===== src/rtl/regfile_mp.sv =====
// -----------------------------------------------------------------------------
// regfile_mp
//   Parametrised register file with NRD registered read ports and one write
//   port. It provides an optional architectural zero register and optional
//   write-to-read bypass. After every reset, a clear sequencer writes zero to
//   each entry. The block accepts accesses only after that sequence finishes.
//
// Parameters
//   WIDTH    data width in bits
//   DEPTH    number of registers (need not be a power of two)
//   NRD      number of read ports (1..4)
//   ZERO_R0  register 0 reads as zero and ignores writes
//   BYPASS   forward a same-edge write to a read of the same register
//
// Ports
//   clk      rising-edge clock
//   rst_n    asynchronous active-low reset
//   ready    high once the clear sequence has finished
//   we       write enable
//   waddr    write address
//   wdata    write data
//   re       per-port read enable
//   raddr    read addresses, port p at [p*AW +: AW]
//   rdata    registered read data, port p at [p*WIDTH +: WIDTH]
// -----------------------------------------------------------------------------
module regfile_mp #(
  parameter int WIDTH   = 32,
  parameter int DEPTH   = 32,
  parameter int NRD     = 2,
  parameter bit ZERO_R0 = 1'b1,
  parameter bit BYPASS  = 1'b1,
  localparam int AW     = $clog2(DEPTH)
) (
  input  logic                 clk,
  input  logic                 rst_n,
  output logic                 ready,
  input  logic                 we,
  input  logic [AW-1:0]        waddr,
  input  logic [WIDTH-1:0]     wdata,
  input  logic [NRD-1:0]       re,
  input  logic [NRD*AW-1:0]    raddr,
  output logic [NRD*WIDTH-1:0] rdata
);

  typedef enum logic {S_CLEAR, S_RUN} state_t;

  // The extra bit keeps the range check meaningful when DEPTH is a power of two.
  localparam logic [AW:0]   DEPTH_W  = (AW+1)'(DEPTH);
  localparam logic [AW-1:0] LAST_IDX = AW'(DEPTH - 1);

  state_t           state, state_next;
  logic [AW-1:0]    clr_idx;

  logic             wr_en;
  logic             mem_we;
  logic [AW-1:0]    mem_addr;
  logic [WIDTH-1:0] mem_wdata;
  logic [WIDTH-1:0] mem [DEPTH];

  // ---------------------------------------------------------------------------
  // Sequencer: state register, next-state logic, output decode
  // ---------------------------------------------------------------------------
  // NOTE: use non-blocking (<=) assignments for all clocked state. This lets
  // every flop sample the pre-edge values, whatever the order of the processes.
  always_ff @(posedge clk or negedge rst_n) begin
    if (!rst_n) begin
      state   <= S_CLEAR;
      clr_idx <= '0;
    end else begin
      state <= state_next;
      if (state == S_CLEAR && clr_idx != LAST_IDX)
        clr_idx <= clr_idx + AW'(1);
    end
  end

  // NOTE: give every always_comb output a default first. Otherwise a path
  // that leaves the output unassigned infers a latch.
  always_comb begin
    state_next = state;
    case (state)
      S_CLEAR: if (clr_idx == LAST_IDX) state_next = S_RUN;
      S_RUN:   state_next = S_RUN;
      default: state_next = S_CLEAR;
    endcase
  end

  // ready is a pure decode of the state flop, so no input reaches it combinationally.
  always_comb begin
    ready = (state == S_RUN);
  end

  // ---------------------------------------------------------------------------
  // Write port. Clear writes and user writes share the single storage write
  // port. Any replicated copy of the array would therefore see identical writes.
  // ---------------------------------------------------------------------------
  assign wr_en = (state == S_RUN) && we
               && ({1'b0, waddr} < DEPTH_W)
               && !(ZERO_R0 && waddr == '0);

  always_comb begin
    mem_we    = 1'b0;
    mem_addr  = waddr;
    mem_wdata = wdata;
    if (state == S_CLEAR) begin
      mem_we    = 1'b1;
      mem_addr  = clr_idx;
      mem_wdata = '0;
    end else if (wr_en) begin
      mem_we = 1'b1;
    end
  end

  // NOTE: the array is deliberately left out of reset. A reset would rule out
  // RAM inference, and the clear sequencer gives defined contents instead.
  always_ff @(posedge clk) begin
    if (mem_we)
      mem[mem_addr] <= mem_wdata;
  end

  // ---------------------------------------------------------------------------
  // Read ports
  // ---------------------------------------------------------------------------
  for (genvar p = 0; p < NRD; p++) begin : g_rd
    logic [AW-1:0]    addr;
    logic             addr_ok;
    logic             zero_hit;
    logic             fwd_hit;
    logic [WIDTH-1:0] rd_next;
    logic [WIDTH-1:0] rd_q;

    assign addr     = raddr[p*AW +: AW];
    assign addr_ok  = ({1'b0, addr} < DEPTH_W);
    assign zero_hit = ZERO_R0 && (addr == '0);
    // wr_en already excludes dropped writes, so out-of-range targets and r0 never forward.
    assign fwd_hit  = BYPASS && wr_en && (waddr == addr);

    always_comb begin
      rd_next = mem[addr];
      if (!addr_ok || zero_hit)
        rd_next = '0;
      else if (fwd_hit)
        rd_next = wdata;
    end

    always_ff @(posedge clk or negedge rst_n) begin
      if (!rst_n)
        rd_q <= '0;
      else if (state == S_RUN && re[p])
        rd_q <= rd_next;
    end

    assign rdata[p*WIDTH +: WIDTH] = rd_q;
  end

endmodule


===== config.mk =====
export PLATFORM = asap7
export DESIGN_NAME = regfile_mp
export DESIGN_NICKNAME = d
export VERILOG_FILES = /design/src/rtl/regfile_mp.sv
export SDC_FILE = /design/constraint.sdc
export NUM_CORES = 1
export LEC_CHECK = 0
export CORE_MARGIN = 0.5
export CORE_UTILIZATION = 62
export CORNER = TC
export CTS_CLUSTER_SIZE = 40
export DETAILED_ROUTE_END_ITERATION = 8
export DONT_BUFFER_PORTS = 1
export HOLD_SLACK_MARGIN = 5.0
export PLACE_DENSITY = 0.8
export SLEW_MARGIN = 20
export SYNTH_ARGS = -nofsm -noshare
export SYNTH_HDL_FRONTEND = slang
export SYNTH_SLANG_ARGS = --single-unit

===== constraint.sdc =====
# times in ps, capacitances in fF
create_clock -name clk -period 450 [get_ports clk]
set_input_delay 45 -clock clk [delete_from_list [all_inputs] [get_ports clk]]
set_output_delay 45 -clock clk [all_outputs]
set_load 0.5 [all_outputs]

== After elaboration in Yosys (flattened, before gate mapping) ==
Memory sizes are Yosys's and may differ from the RTL's.
Cells that the tools add are included.

* Word-level logic and storage cells: 34
* Flip-flop bits (word level): 70
* Input bits: 52
* Memories kept: 1
* Bits in writable memories: 1024

{| class="wikitable"
|+ Memory list
! memory !! words !! width !! read ports !! clocked after memory_dff !! wr ports !! RTL line !! RTL
|-
| mem || 32 || 32 || 2 || 0 || 1 || 58 || <nowiki>logic [WIDTH-1:0] mem [DEPTH];</nowiki>
|}

* Mux-type cells: 12
* Add/subtract/negate cells: 1
* Reductions and logical operators: 11
* Bitwise operators: 1
* Equal/unequal tests: 4

{| class="wikitable"
|+ Operators with widths
! operator !! number
|-
| 32-bit two-way mux || 5
|-
| 5-bit logical NOT || 3
|-
| 5-bit equality test || 2
|-
| 1-bit logical AND || 7
|-
| 5-bit by 1-bit adder with 5-bit output, second input constant || 1
|-
| 5-bit equality test, second input constant || 1
|-
| 1-bit two-way mux || 5
|-
| 5-bit two-way mux || 1
|-
| 5-bit != test, second input constant || 1
|-
| 1-bit case mux with 2 select lines || 1
|-
| 1-bit logical NOT || 1
|-
| 1-bit NOT || 1
|}

== Depth between registers and ports, before layout ==
Gate-level depths: netlist of run 1.

* Depth after elaboration: 7
* Depth in mapped cells: 10
* Mapped depth without buffers: 6

== Worst setup path before layout of run 1 ==
Ideal clock, no wire load.

* Path type: reg2reg
* Start point: register state (netlist: ready)
* End point: memory mem[12][12]
* Data required time: 430.1 ps
* Path buffers: 4
* Cell stages (with the launch flop): 9
* Arrival: 296.2 ps
* Library setup time: 19.9 ps
* Path slack: 133.9 ps
* Cells stage by stage: DFFASRHQNx1 > BUFx3 > AND3x1 > OR2x2 > BUFx2 > NAND3x1 > BUFx2 > BUFx3 > AO21x1

* Cells in the longest elaborated chain, start to end: 6
* Elaborated cells on any way between the ends: 8

{| class="wikitable"
|+ Ends and longest elaborated chain
! what !! RTL line !! RTL
|-
| start: declaration || 51 || <nowiki>state_t state, state_next;</nowiki>
|-
| start signal: assignment || 70 || <nowiki>state <= state_next;</nowiki>
|-
| 1-bit logical AND || 96 || <nowiki>assign wr_en = (state == S_RUN) && we</nowiki>
|-
| 1-bit logical AND || 98 || <nowiki>&& !(ZERO_R0 && waddr == '0);</nowiki>
|-
| 1-bit two-way mux || 108 || <nowiki>end else if (wr_en) begin</nowiki>
|-
| 1-bit two-way mux || 104 || <nowiki>if (state == S_CLEAR) begin</nowiki>
|-
| 1-bit two-way mux || 116 || <nowiki>if (mem_we)</nowiki>
|-
| 1-bit two-way mux (implied by the code) || 117 || <nowiki>mem[mem_addr] <= mem_wdata;</nowiki>
|-
| end: declaration || 58 ||
|}

Parallel ways exist; a longest one is shown, timed or not.

== Worst setup path in the final report of run 1 ==
* Start point: input raddr[5]
* End point: register g_rd[1].rd_q[17]

* Cells in the longest elaborated chain, start to end: 4
* Elaborated cells on any way between the ends: 6

{| class="wikitable"
|+ Ends and longest elaborated chain
! what !! RTL line !! RTL
|-
| start: declaration || 41 || <nowiki>input logic [NRD*AW-1:0] raddr,</nowiki>
|-
| branches (longest 3 deep; another with memory read 32 x 32 bit) || n/a ||
|-
| 32-bit two-way mux * || 139 || <nowiki>if (!addr_ok || zero_hit)</nowiki>
|-
| end signal: assignment || 149 || <nowiki>rd_q <= rd_next;</nowiki>
|-
| end: declaration || 129 || <nowiki>logic [WIDTH-1:0] rd_q;</nowiki>
|}

Every way passes the cells marked *.
A chain may end at the register's enable or synchronous reset.

==> flow_summary.json, run 1 <==
{
  "status": "finished, violations left",
  "violations": "slew limit, setup timing",
  "initial_core_util": 0.6242,
  "hpwl_mm": 14.99,
  "peakVddDrop_v": 0.005905,
  "worst_pin_slew_ps": 332.4,
  "grt_start_max_net_pins": 350,
  "fin_ws_ps": -42.92,
  "timing.final.crit_share": 1.095,
  "drt-m2-wl_mm": 7.662,
  "fin_nets": 7271,
  "dr.max_layer_used": "M7",
  "ys_seq_area_frac": 0.3579,
  "grt_pass1_wl_mm": 37.57,
  "finalNonFillerCells": 7622,
  "relSlewSlack": -0.03867,
  "crit_type": "in2reg",
  "cts_buffers": 58,
  "drc": 0,
  "numClockSinks": 1094,
  "final.setup.tns_ps": -154.1,
  "cts.path.max_buffers": 3,
  "avgViaCountPerCell": 9.345,
  "rsz0062_at_grt": "no",
  "cp.arrival_ps": 595,
  "grtUsageTotal": 0.2024,
  "powerDensity_nw_per_um2": 7842,
  "ys_types": 43,
  "drive_gt1_frac": 0.2950,
  "io_pins": 117,
  "cp-end-kind": "flop",
  "grt_pass1_vias": 59350,
  "ant_nets": 0,
  "ys_warn_count": 1,
  "cp_max_fo": 145,
  "htree_levels": 2,
  "insertion_delay_ps": 118,
  "die_w_um": 39.28,
  "wl_m3_mm": 12.55,
  "fin_crit_ps": 492.9,
  "wire_per_inst_um": 3.571,
  "place_congestion": 0.6085,
  "synth_seq_cells": 1094,
  "fin_skew_ps": 15.54,
  "wl_m4_mm": 5.904,
  "setup_viol_count_final": 14,
  "pre_cts_slack_ps": -73.49,
  "drv_slew": 66,
  "synth_area_um2": 908.5,
  "antennaDiodeCount": 0,
  "syn_avg_cell_area_um2": 0.1225,
  "rows": 141,
  "power.leakage_nw": 841.0,
  "worstSetupStartpointType": "input port",
  "grt.overflow.total": 0,
  "areaGrowthSynthToFinish_pct": 1.854,
  "core_um2": 1455,
  "async_flop_share": 0.06399,
  "synth_cells": 7416,
  "io_buffer_count": 0,
  "dp_cells": 7263,
  "critPathRequiredTime_ps": 552,
  "clk_pin_slew_ps": 18,
  "drt_iter0_markers": 2349,
  "wl_mm": 27.22,
  "die_h_um": 39.28,
  "die_area_um2": 1543,
  "hp-class": "in2reg",
  "yosys_most_used_dff": "DFFHQNx1",
  "maxCapViolations": 0,
  "cts_tree": "done",
  "hold_violations": 0,
  "root_buffer": "BUFx8",
  "first_pass_iters": 6,
  "utilization": 0.6358,
  "fmax_mhz": 2029,
  "via_count": 71220
}
critical path, stage by stage:
cell     delay (ps)
BUFx24           62
BUFx24           63
OA211x2         117
OA21x2           29
OR4x1            35
OA21x2           26
AO21x1           21
BUFx2            18
cells in the final DEF, fill, tap and decap left out, types with 18 or more instances in the layout:
master / count
TIEHIx1: 70
NOR2x1: 989
BUFx24: 29
AO221x1: 50
AO22x1: 43
AOI22x1: 119
BUFx2: 230
DFFHQNx1: 1024
AND2x2: 306
AND4x1: 77
NAND2x1: 733
OA21x2: 193
DFFASRHQNx1: 70
INVx1: 523
OR4x1: 49
AO21x2: 337
AO21x1: 1003
OR5x1: 39
OR2x2: 18
BUFx3: 120
OA211x2: 690
BUFx6f: 53
BUFx16f: 65
AND3x1: 160
OR3x1: 144
per-stage QoR:
stage	instance area (um2)	hold WS, ps	power (mW)
after floorplan	911.5	23.84	4.781
after global placement	872.7	25.21	4.876
after detailed placement	873.1	25.38	4.891
after CTS	917.1	5.498	7.158
after global routing	925.3	7.515	7.363
final	925.3	11.88	7.257
layer usage:
metal / up-vias / GRT usage
M5: 64 / 0.04507
M4: 879 / 0.08420
M7: - / 0
M3: 7809 / 0.4008
M1: 24790 / -
M6: 2 / 0
M2: 37680 / 0.4629
report_power, final:
group / internal [mW] / total (mW) / switching, mW / leakage (nW)
clock: 1.25 / 2.31 / 1.06 / 42.3
sequential: 3.22 / 3.46 / 0.232 / 241
combinational: 0.788 / 1.49 / 0.703 / 558
kinds of logic after synthesis:
| kind of cell | count (synthesis) | share of synthesized area |
|---|---|---|
| flops | 1094 | 0.3579 |
| other cells | 1 | 0.00004815 |
| xor+xnor | 12 | 0.002118 |
| buf+inv | 1286 | 0.1041 |
| compound gates | 2497 | 0.2885 |
| simple gates | 2526 | 0.2474 |
Yosys cell counts, types with 119 or more instances:
cell type | n | area share
AND2x2 | 306 | 0.029
AND3x1 | 160 | 0.015
AO21x1 | 1004 | 0.097
AO21x2 | 336 | 0.038
AOI22x1 | 119 | 0.019
BUFx2 | 479 | 0.038
BUFx3 | 145 | 0.014
DFFHQNx1 | 1024 | 0.33
INVx1 | 527 | 0.025
NAND2x1 | 733 | 0.071
NOR2x1 | 989 | 0.095
OA211x2 | 690 | 0.089
OA21x2 | 193 | 0.022
OR3x1 | 144 | 0.014
repair_timing:
action                                  4_1_cts  5_1_grt
endpoints found under the hold margin      1085        0
hold buffers                                223        0
endpoints found under the setup margin        0       39
setup buffers                                 0        6
area by class of cell:
class,count,area [um2]
Tap cell,353,10.29
Clock inverter,11,0.8602
Timing Repair Buffer,429,47.14
Inverter,531,23.46
Clock buffer,99,26.64
Sequential cell,1094,325.1
Fill cell,7250,530.2
Multi-Input combinational cell,5035,488.8
Tie cell,70,3.062
state kept, by name, indices dropped and copies added (netlist names):
| register | count |
|---|---|
| mem | 1024 |
| clr_idx | 5 |
| g_rd.rd_q | 64 |
| ready | 1 |
path summary, 6_finish.rpt:
path,endpoint,from,slack [ps],cells after the start
setup / recovery,g_rd[1].rd_q[17]$_DFFE_PN0P_,raddr[5],-43,8
hold / removal,g_rd[0].rd_q[0]$_DFFE_PN0P_,wdata[0],12,5
setup reg to reg,mem[24][14]$_DFFE_PP_,ready$_DFF_PN0_,-7,7
hold reg to reg,mem[0][27]$_DFFE_PP_,mem[0][27]$_DFFE_PP_,55,1
max in group asynchronous,g_rd[0].rd_q[17]$_DFFE_PN0P_,rst_n,350,6
min in group asynchronous,g_rd[1].rd_q[5]$_DFFE_PN0P_,rst_n,24,6
(Power assumes the default switching activity.)
==> inputs of run 2 (changes only) <==
--- a/config.mk
+++ b/config.mk
@@ -15,2 +15,3 @@
 export PLACE_DENSITY = 0.8
+export SKIP_CTS_REPAIR_TIMING = 1
 export SLEW_MARGIN = 20
--- a/constraint.sdc
+++ b/constraint.sdc
@@ -4,2 +4,2 @@
 set_output_delay 45 -clock clk [all_outputs]
-set_load 0.5 [all_outputs]
+set_load 5 [all_outputs]
==> run 2 against run 1 <==
The flow finishes with violations (setup timing). Global-route usage is 0.33 points lower. Register-to-register slack better by 29 ps. Sequential power about the same. Combinational power about the same. Largest cell class unchanged. Final area down 0.30%. Non-clock buffer count is 12 lower.
==> flow_summary.json, run 2 (synthesized netlist as in run 1, its figures left out) <==
{
  "status": "finished, violations left",
  "violations": "setup timing",
  "io_buffer_count": 0,
  "power.leakage_nw": 835.4,
  "avgViaCountPerCell": 9.338,
  "timing.final.crit_share": 1.168,
  "fmax_mhz": 1903,
  "die_area_um2": 1543,
  "grtUsageTotal": 0.1990,
  "final_common_cell": "DFFHQNx1",
  "wire_per_inst_um": 3.561,
  "wl_mm": 27.10,
  "drt_iter0_markers": 2347,
  "grt_pass1_wl_mm": 37.04,
  "fin_nets": 7260,
  "peakVddDrop_v": 0.008773,
  "first_pass_iters": 5,
  "cts.path.max_buffers": 3,
  "worst_pin_slew_ps": 297.7,
  "via_count": 71060,
  "rrSetupSlack_ps": 22,
  "areaGrowthSynthToFinish_pct": 1.544,
  "reg_top3": "mem x1024, g_rd.rd_q x64, clr_idx x5",
  "power.total_mw": 7.219,
  "dp_cells": 7265,
  "wl_m4_mm": 5.861,
  "cp-end-kind": "flop",
  "wl_m3_mm": 12.62,
  "critPathRequiredTime_ps": 552,
  "final_area_um2": 922.5,
  "rsz0062_at_grt": "no",
  "drv_slew": 0,
  "placed_area_um2": 872.3,
  "fin_crit_ps": 525.5,
  "largest_register": "mem",
  "cp_max_fo": 108,
  "root_buffer": "BUFx8",
  "ant_nets": 0,
  "maxCapViolations": 0,
  "worstSetupStartpointType": "input port",
  "utilization": 0.6338,
  "fin_skew_ps": 13.17,
  "powerDensity_nw_per_um2": 7825,
  "hp-class": "in2reg",
  "clk_pin_slew_ps": 19,
  "drc": 0,
  "htree_levels": 2,
  "initial_core_util": 0.6242,
  "drive_gt1_frac": 0.2938,
  "layout_common_cells": "DFFHQNx1, AO21x1, NOR2x1",
  "hold_violations": 0,
  "antennaDiodeCount": 0,
  "place_congestion": 0.6089,
  "finalNonFillerCells": 7610,
  "core_um2": 1455,
  "die_h_um": 39.28,
  "die_w_um": 39.28,
  "setup_viol_count_final": 30,
  "grt_pass1_vias": 58670,
  "drt-m2-wl_mm": 7.666,
  "grt_start_max_net_pins": 350,
  "hpwl_mm": 14.97,
  "cts_tree": "done",
  "numClockSinks": 1094,
  "fin_ws_ps": -75.48,
  "insertion_delay_ps": 117,
  "largest_reg_flops": 1024,
  "rows": 141,
  "grt.overflow.total": 0,
  "io_pins": 117,
  "cp.arrival_ps": 627,
  "relSlewSlack": 0.06961,
  "crit_type": "in2reg",
  "cts_buffers": 59
}
==> run 2: layout make-up <==
cell class | count | area [um2]
repair buffers | 417 | 45.23
clock buffers | 96 | 25.14
fillers | 7207 | 533.0
multi-input cells | 5035 | 488.8
well taps | 353 | 10.29
flip-flops and latches | 1094 | 325.1
tie cells | 70 | 3.062
clock inverters | 14 | 1.473
inverters | 531 | 23.44
==> run 2: routing by layer <==
layer  GRT usage  share of wire  up-vias
M3        0.3965           0.47     7921
M5       0.04057          0.033       37
M6      0.001501         0.0020        0
M1             -              -    24770
M7             0              0        -
M4       0.07315           0.22      786
M2        0.4639           0.28    37550
==> run 2: critical path, cell delays in order <==
cell	delay, ps
BUFx24	28
BUFx24	65
BUFx24	38
BUFx24	30
BUFx24	46
OA211x2	82
OR3x1	32
AND3x1	18
OA33x2	40
AO222x2	43
==> run 2: through the flow <==
| stage | setup TNS, ps | hold slack [ps] | worst slack (ps) |
|---|---|---|---|
| 2_1_floorplan | 0 | 23.84 | 133.9 |
| 3_3_place_gp | -1419 | 25.27 | -61.93 |
| 3_5_place_dp | -1883 | 25.48 | -78.87 |
| 4_1_cts | 0 | -103.6 | 24.85 |
| 5_1_grt | 0 | -4.139 | 2.493 |
| 6_report | -697.3 | 2.888 | -75.48 |
==> run 2: final timing paths <==
path	start	to	cells after the start
min in group asynchronous	rst_n	g_rd[1].rd_q[7]$_DFFE_PN0P_	6
setup reg to reg	ready$_DFF_PN0_	mem[17][17]$_DFFE_PP_	8
hold / removal	raddr[8]	g_rd[1].rd_q[27]$_DFFE_PN0P_	3
max in group asynchronous	rst_n	g_rd[1].rd_q[16]$_DFFE_PN0P_	6
hold reg to reg	mem[0][30]$_DFFE_PP_	mem[0][30]$_DFFE_PP_	1
setup / recovery	raddr[0]	g_rd[0].rd_q[13]$_DFFE_PN0P_	10
==> run 2: report_power, final <==
part | internal (mW) | switching (mW)
clock network | 1.19 | 1.06
registers | 3.22 | 0.233
logic | 0.776 | 0.738
total | 5.18 | 2.03
==> inputs of run 3 (changes only) <==
- CTS_BUF_LIST: default -> BUFx16f_ASAP7_75t_R
==> run 3 against run 2 <==
The flow still finishes with violations (setup timing). Sequential power is essentially flat. Clock skew shrank 1.3 ps. Sequential share of layout area grew 0.34 points.
==> flow_summary.json, run 3 (synthesized netlist as in run 1, its figures left out) <==
{
  "status": "finished, violations left",
  "violations": "setup timing",
  "placed_area_um2": 872.3,
  "numClockSinks": 1094,
  "cp-end-kind": "flop",
  "via_count": 70750,
  "drv_slew": 0,
  "cp_slowest_cell": "OA211x2",
  "fin_ws_ps": -81.58,
  "fin_crit_ps": 531.6,
  "peakVddDrop_v": 0.008745,
  "largest_reg_flops": 1024,
  "areaGrowthSynthToFinish_pct": 0.5714,
  "wire_per_inst_um": 3.605,
  "drt_iter0_markers": 2200,
  "setup_viol_count_final": 32,
  "crit_type": "in2reg",
  "cts.path.max_buffers": 3,
  "core_um2": 1455,
  "max_stage_delay_ps": 113,
  "grt_start_max_net_pins": 350,
  "path_cells": "BUFx24, BUFx24, BUFx6f, BUFx24, BUFx24, OA211x2, OA21x2, OR4x1, OA21x2, AO21x1",
  "fillers": 7260,
  "maxCapViolations": 0,
  "grt.overflow.total": 0,
  "root_buffer": "BUFx16f",
  "wl_m3_mm": 12.63,
  "first_pass_iters": 5,
  "wl_mm": 27.12,
  "wl_m4_mm": 5.839,
  "rsz0062_at_grt": "no",
  "largest_register": "mem",
  "timing.final.crit_share": 1.181,
  "io_buffer_count": 0,
  "rows": 141,
  "relSlewSlack": 0.01176,
  "power.leakage_nw": 824.7,
  "hold_violations": 0,
  "htree_levels": 2,
  "reg_top3": "mem x1024, g_rd.rd_q x64, clr_idx x5",
  "die_w_um": 39.28,
  "drt-m2-wl_mm": 7.712,
  "grt_pass1_vias": 58720,
  "cts_tree": "done",
  "drc": 0,
  "powerDensity_nw_per_um2": 7679,
  "final_common_cell": "DFFHQNx1",
  "drive_gt1_frac": 0.2842,
  "io_pins": 117,
  "grt_pass1_wl_mm": 37.06,
  "avgViaCountPerCell": 9.403,
  "worst_pin_slew_ps": 316.2,
  "cts_buffers": 59,
  "insertion_delay_ps": 98,
  "antennaDiodeCount": 0,
  "cp_max_fo": 121,
  "place_congestion": 0.6089,
  "fmax_mhz": 1881,
  "grtUsageTotal": 0.1992,
  "hp-class": "in2reg",
  "clk_pin_slew_ps": 19,
  "critPathRequiredTime_ps": 533,
  "die_h_um": 39.28,
  "cp.arrival_ps": 614,
  "fin_skew_ps": 11.88,
  "final.setup.tns_ps": -788.6,
  "cpMostUsedCell": "BUFx24",
  "final_area_um2": 913.7,
  "whs_ps": 8.203,
  "worstSetupStartpointType": "input port",
  "layout_common_cells": "DFFHQNx1, AO21x1, NOR2x1",
  "hpwl_mm": 14.97,
  "die_area_um2": 1543,
  "initial_core_util": 0.6242,
  "fin_nets": 7174,
  "ant_nets": 0
}
==> run 3: cell count changes in the layout (fill, tap and decap cells not counted), sizes merged <==
cell  before  now
BUF      513  394
INV      544  577
==> run 3: per-stage QoR <==
| stage | util | setup WS [ps] | cells | total power, mW |
|---|---|---|---|---|
| 6_report | 0.6278 | -81.58 | 7524 | 7.016 |
| 3_5_place_dp | 0.5993 | -78.87 | 7265 | 4.936 |
| 4_1_cts | 0.6155 | 8.180 | 7375 | 6.889 |
| 5_1_grt | 0.6278 | 0.6812 | 7524 | 7.120 |
| 3_3_place_gp | 0.5993 | -61.93 | 7265 | 4.920 |
| 2_1_floorplan | - | 133.9 | 7485 | 4.825 |
==> run 3: where the power goes <==
part / internal, mW / switching, mW
logic: 0.761 / 0.728
clock network: 0.993 / 1.07
registers: 3.23 / 0.233
==> run 3: cell type report <==
type	instances	area, um2	area share
Clock buffer	63	20.21	0.02212
Tap cell	353	10.29	0.01127
Sequential cell	1094	325.1	0.3558
Tie cell	70	3.062	0.003351
Inverter	531	23.44	0.02566
Multi-Input combinational cell	5035	488.8	0.5349
Timing Repair Buffer	331	39.51	0.04324
Clock inverter	47	3.281	0.003590
==> run 3: critical path: cells and delay by family <==
kind	cells	cell delay, ps
compound gates	4	185
buf+inv	5	177
simple gates	1	35
==> run 3: routing by layer <==
layer	track usage	up-vias	part of all wire
M4	0.07355	809	0.22
M2	0.4649	37490	0.28
M5	0.04078	35	0.033
M1	-	24600	-
M3	0.3959	7815	0.47
M7	0	-	0
M6	0.001501	0	0.0018
==> run 3: path summary, 6_finish.rpt <==
check,from,endpoint,slack (ps),depth (start not counted)
max in group asynchronous,rst_n,g_rd[1].rd_q[0]$_DFFE_PN0P_,341,6
setup reg to reg,ready$_DFF_PN0_,mem[25][30]$_DFFE_PP_,12,8
setup / recovery,raddr[0],g_rd[0].rd_q[10]$_DFFE_PN0P_,-82,10
min in group asynchronous,rst_n,g_rd[1].rd_q[13]$_DFFE_PN0P_,28,5
hold reg to reg,mem[0][30]$_DFFE_PP_,mem[0][30]$_DFFE_PP_,54,1
hold / removal,wdata[11],g_rd[0].rd_q[11]$_DFFE_PN0P_,8,4
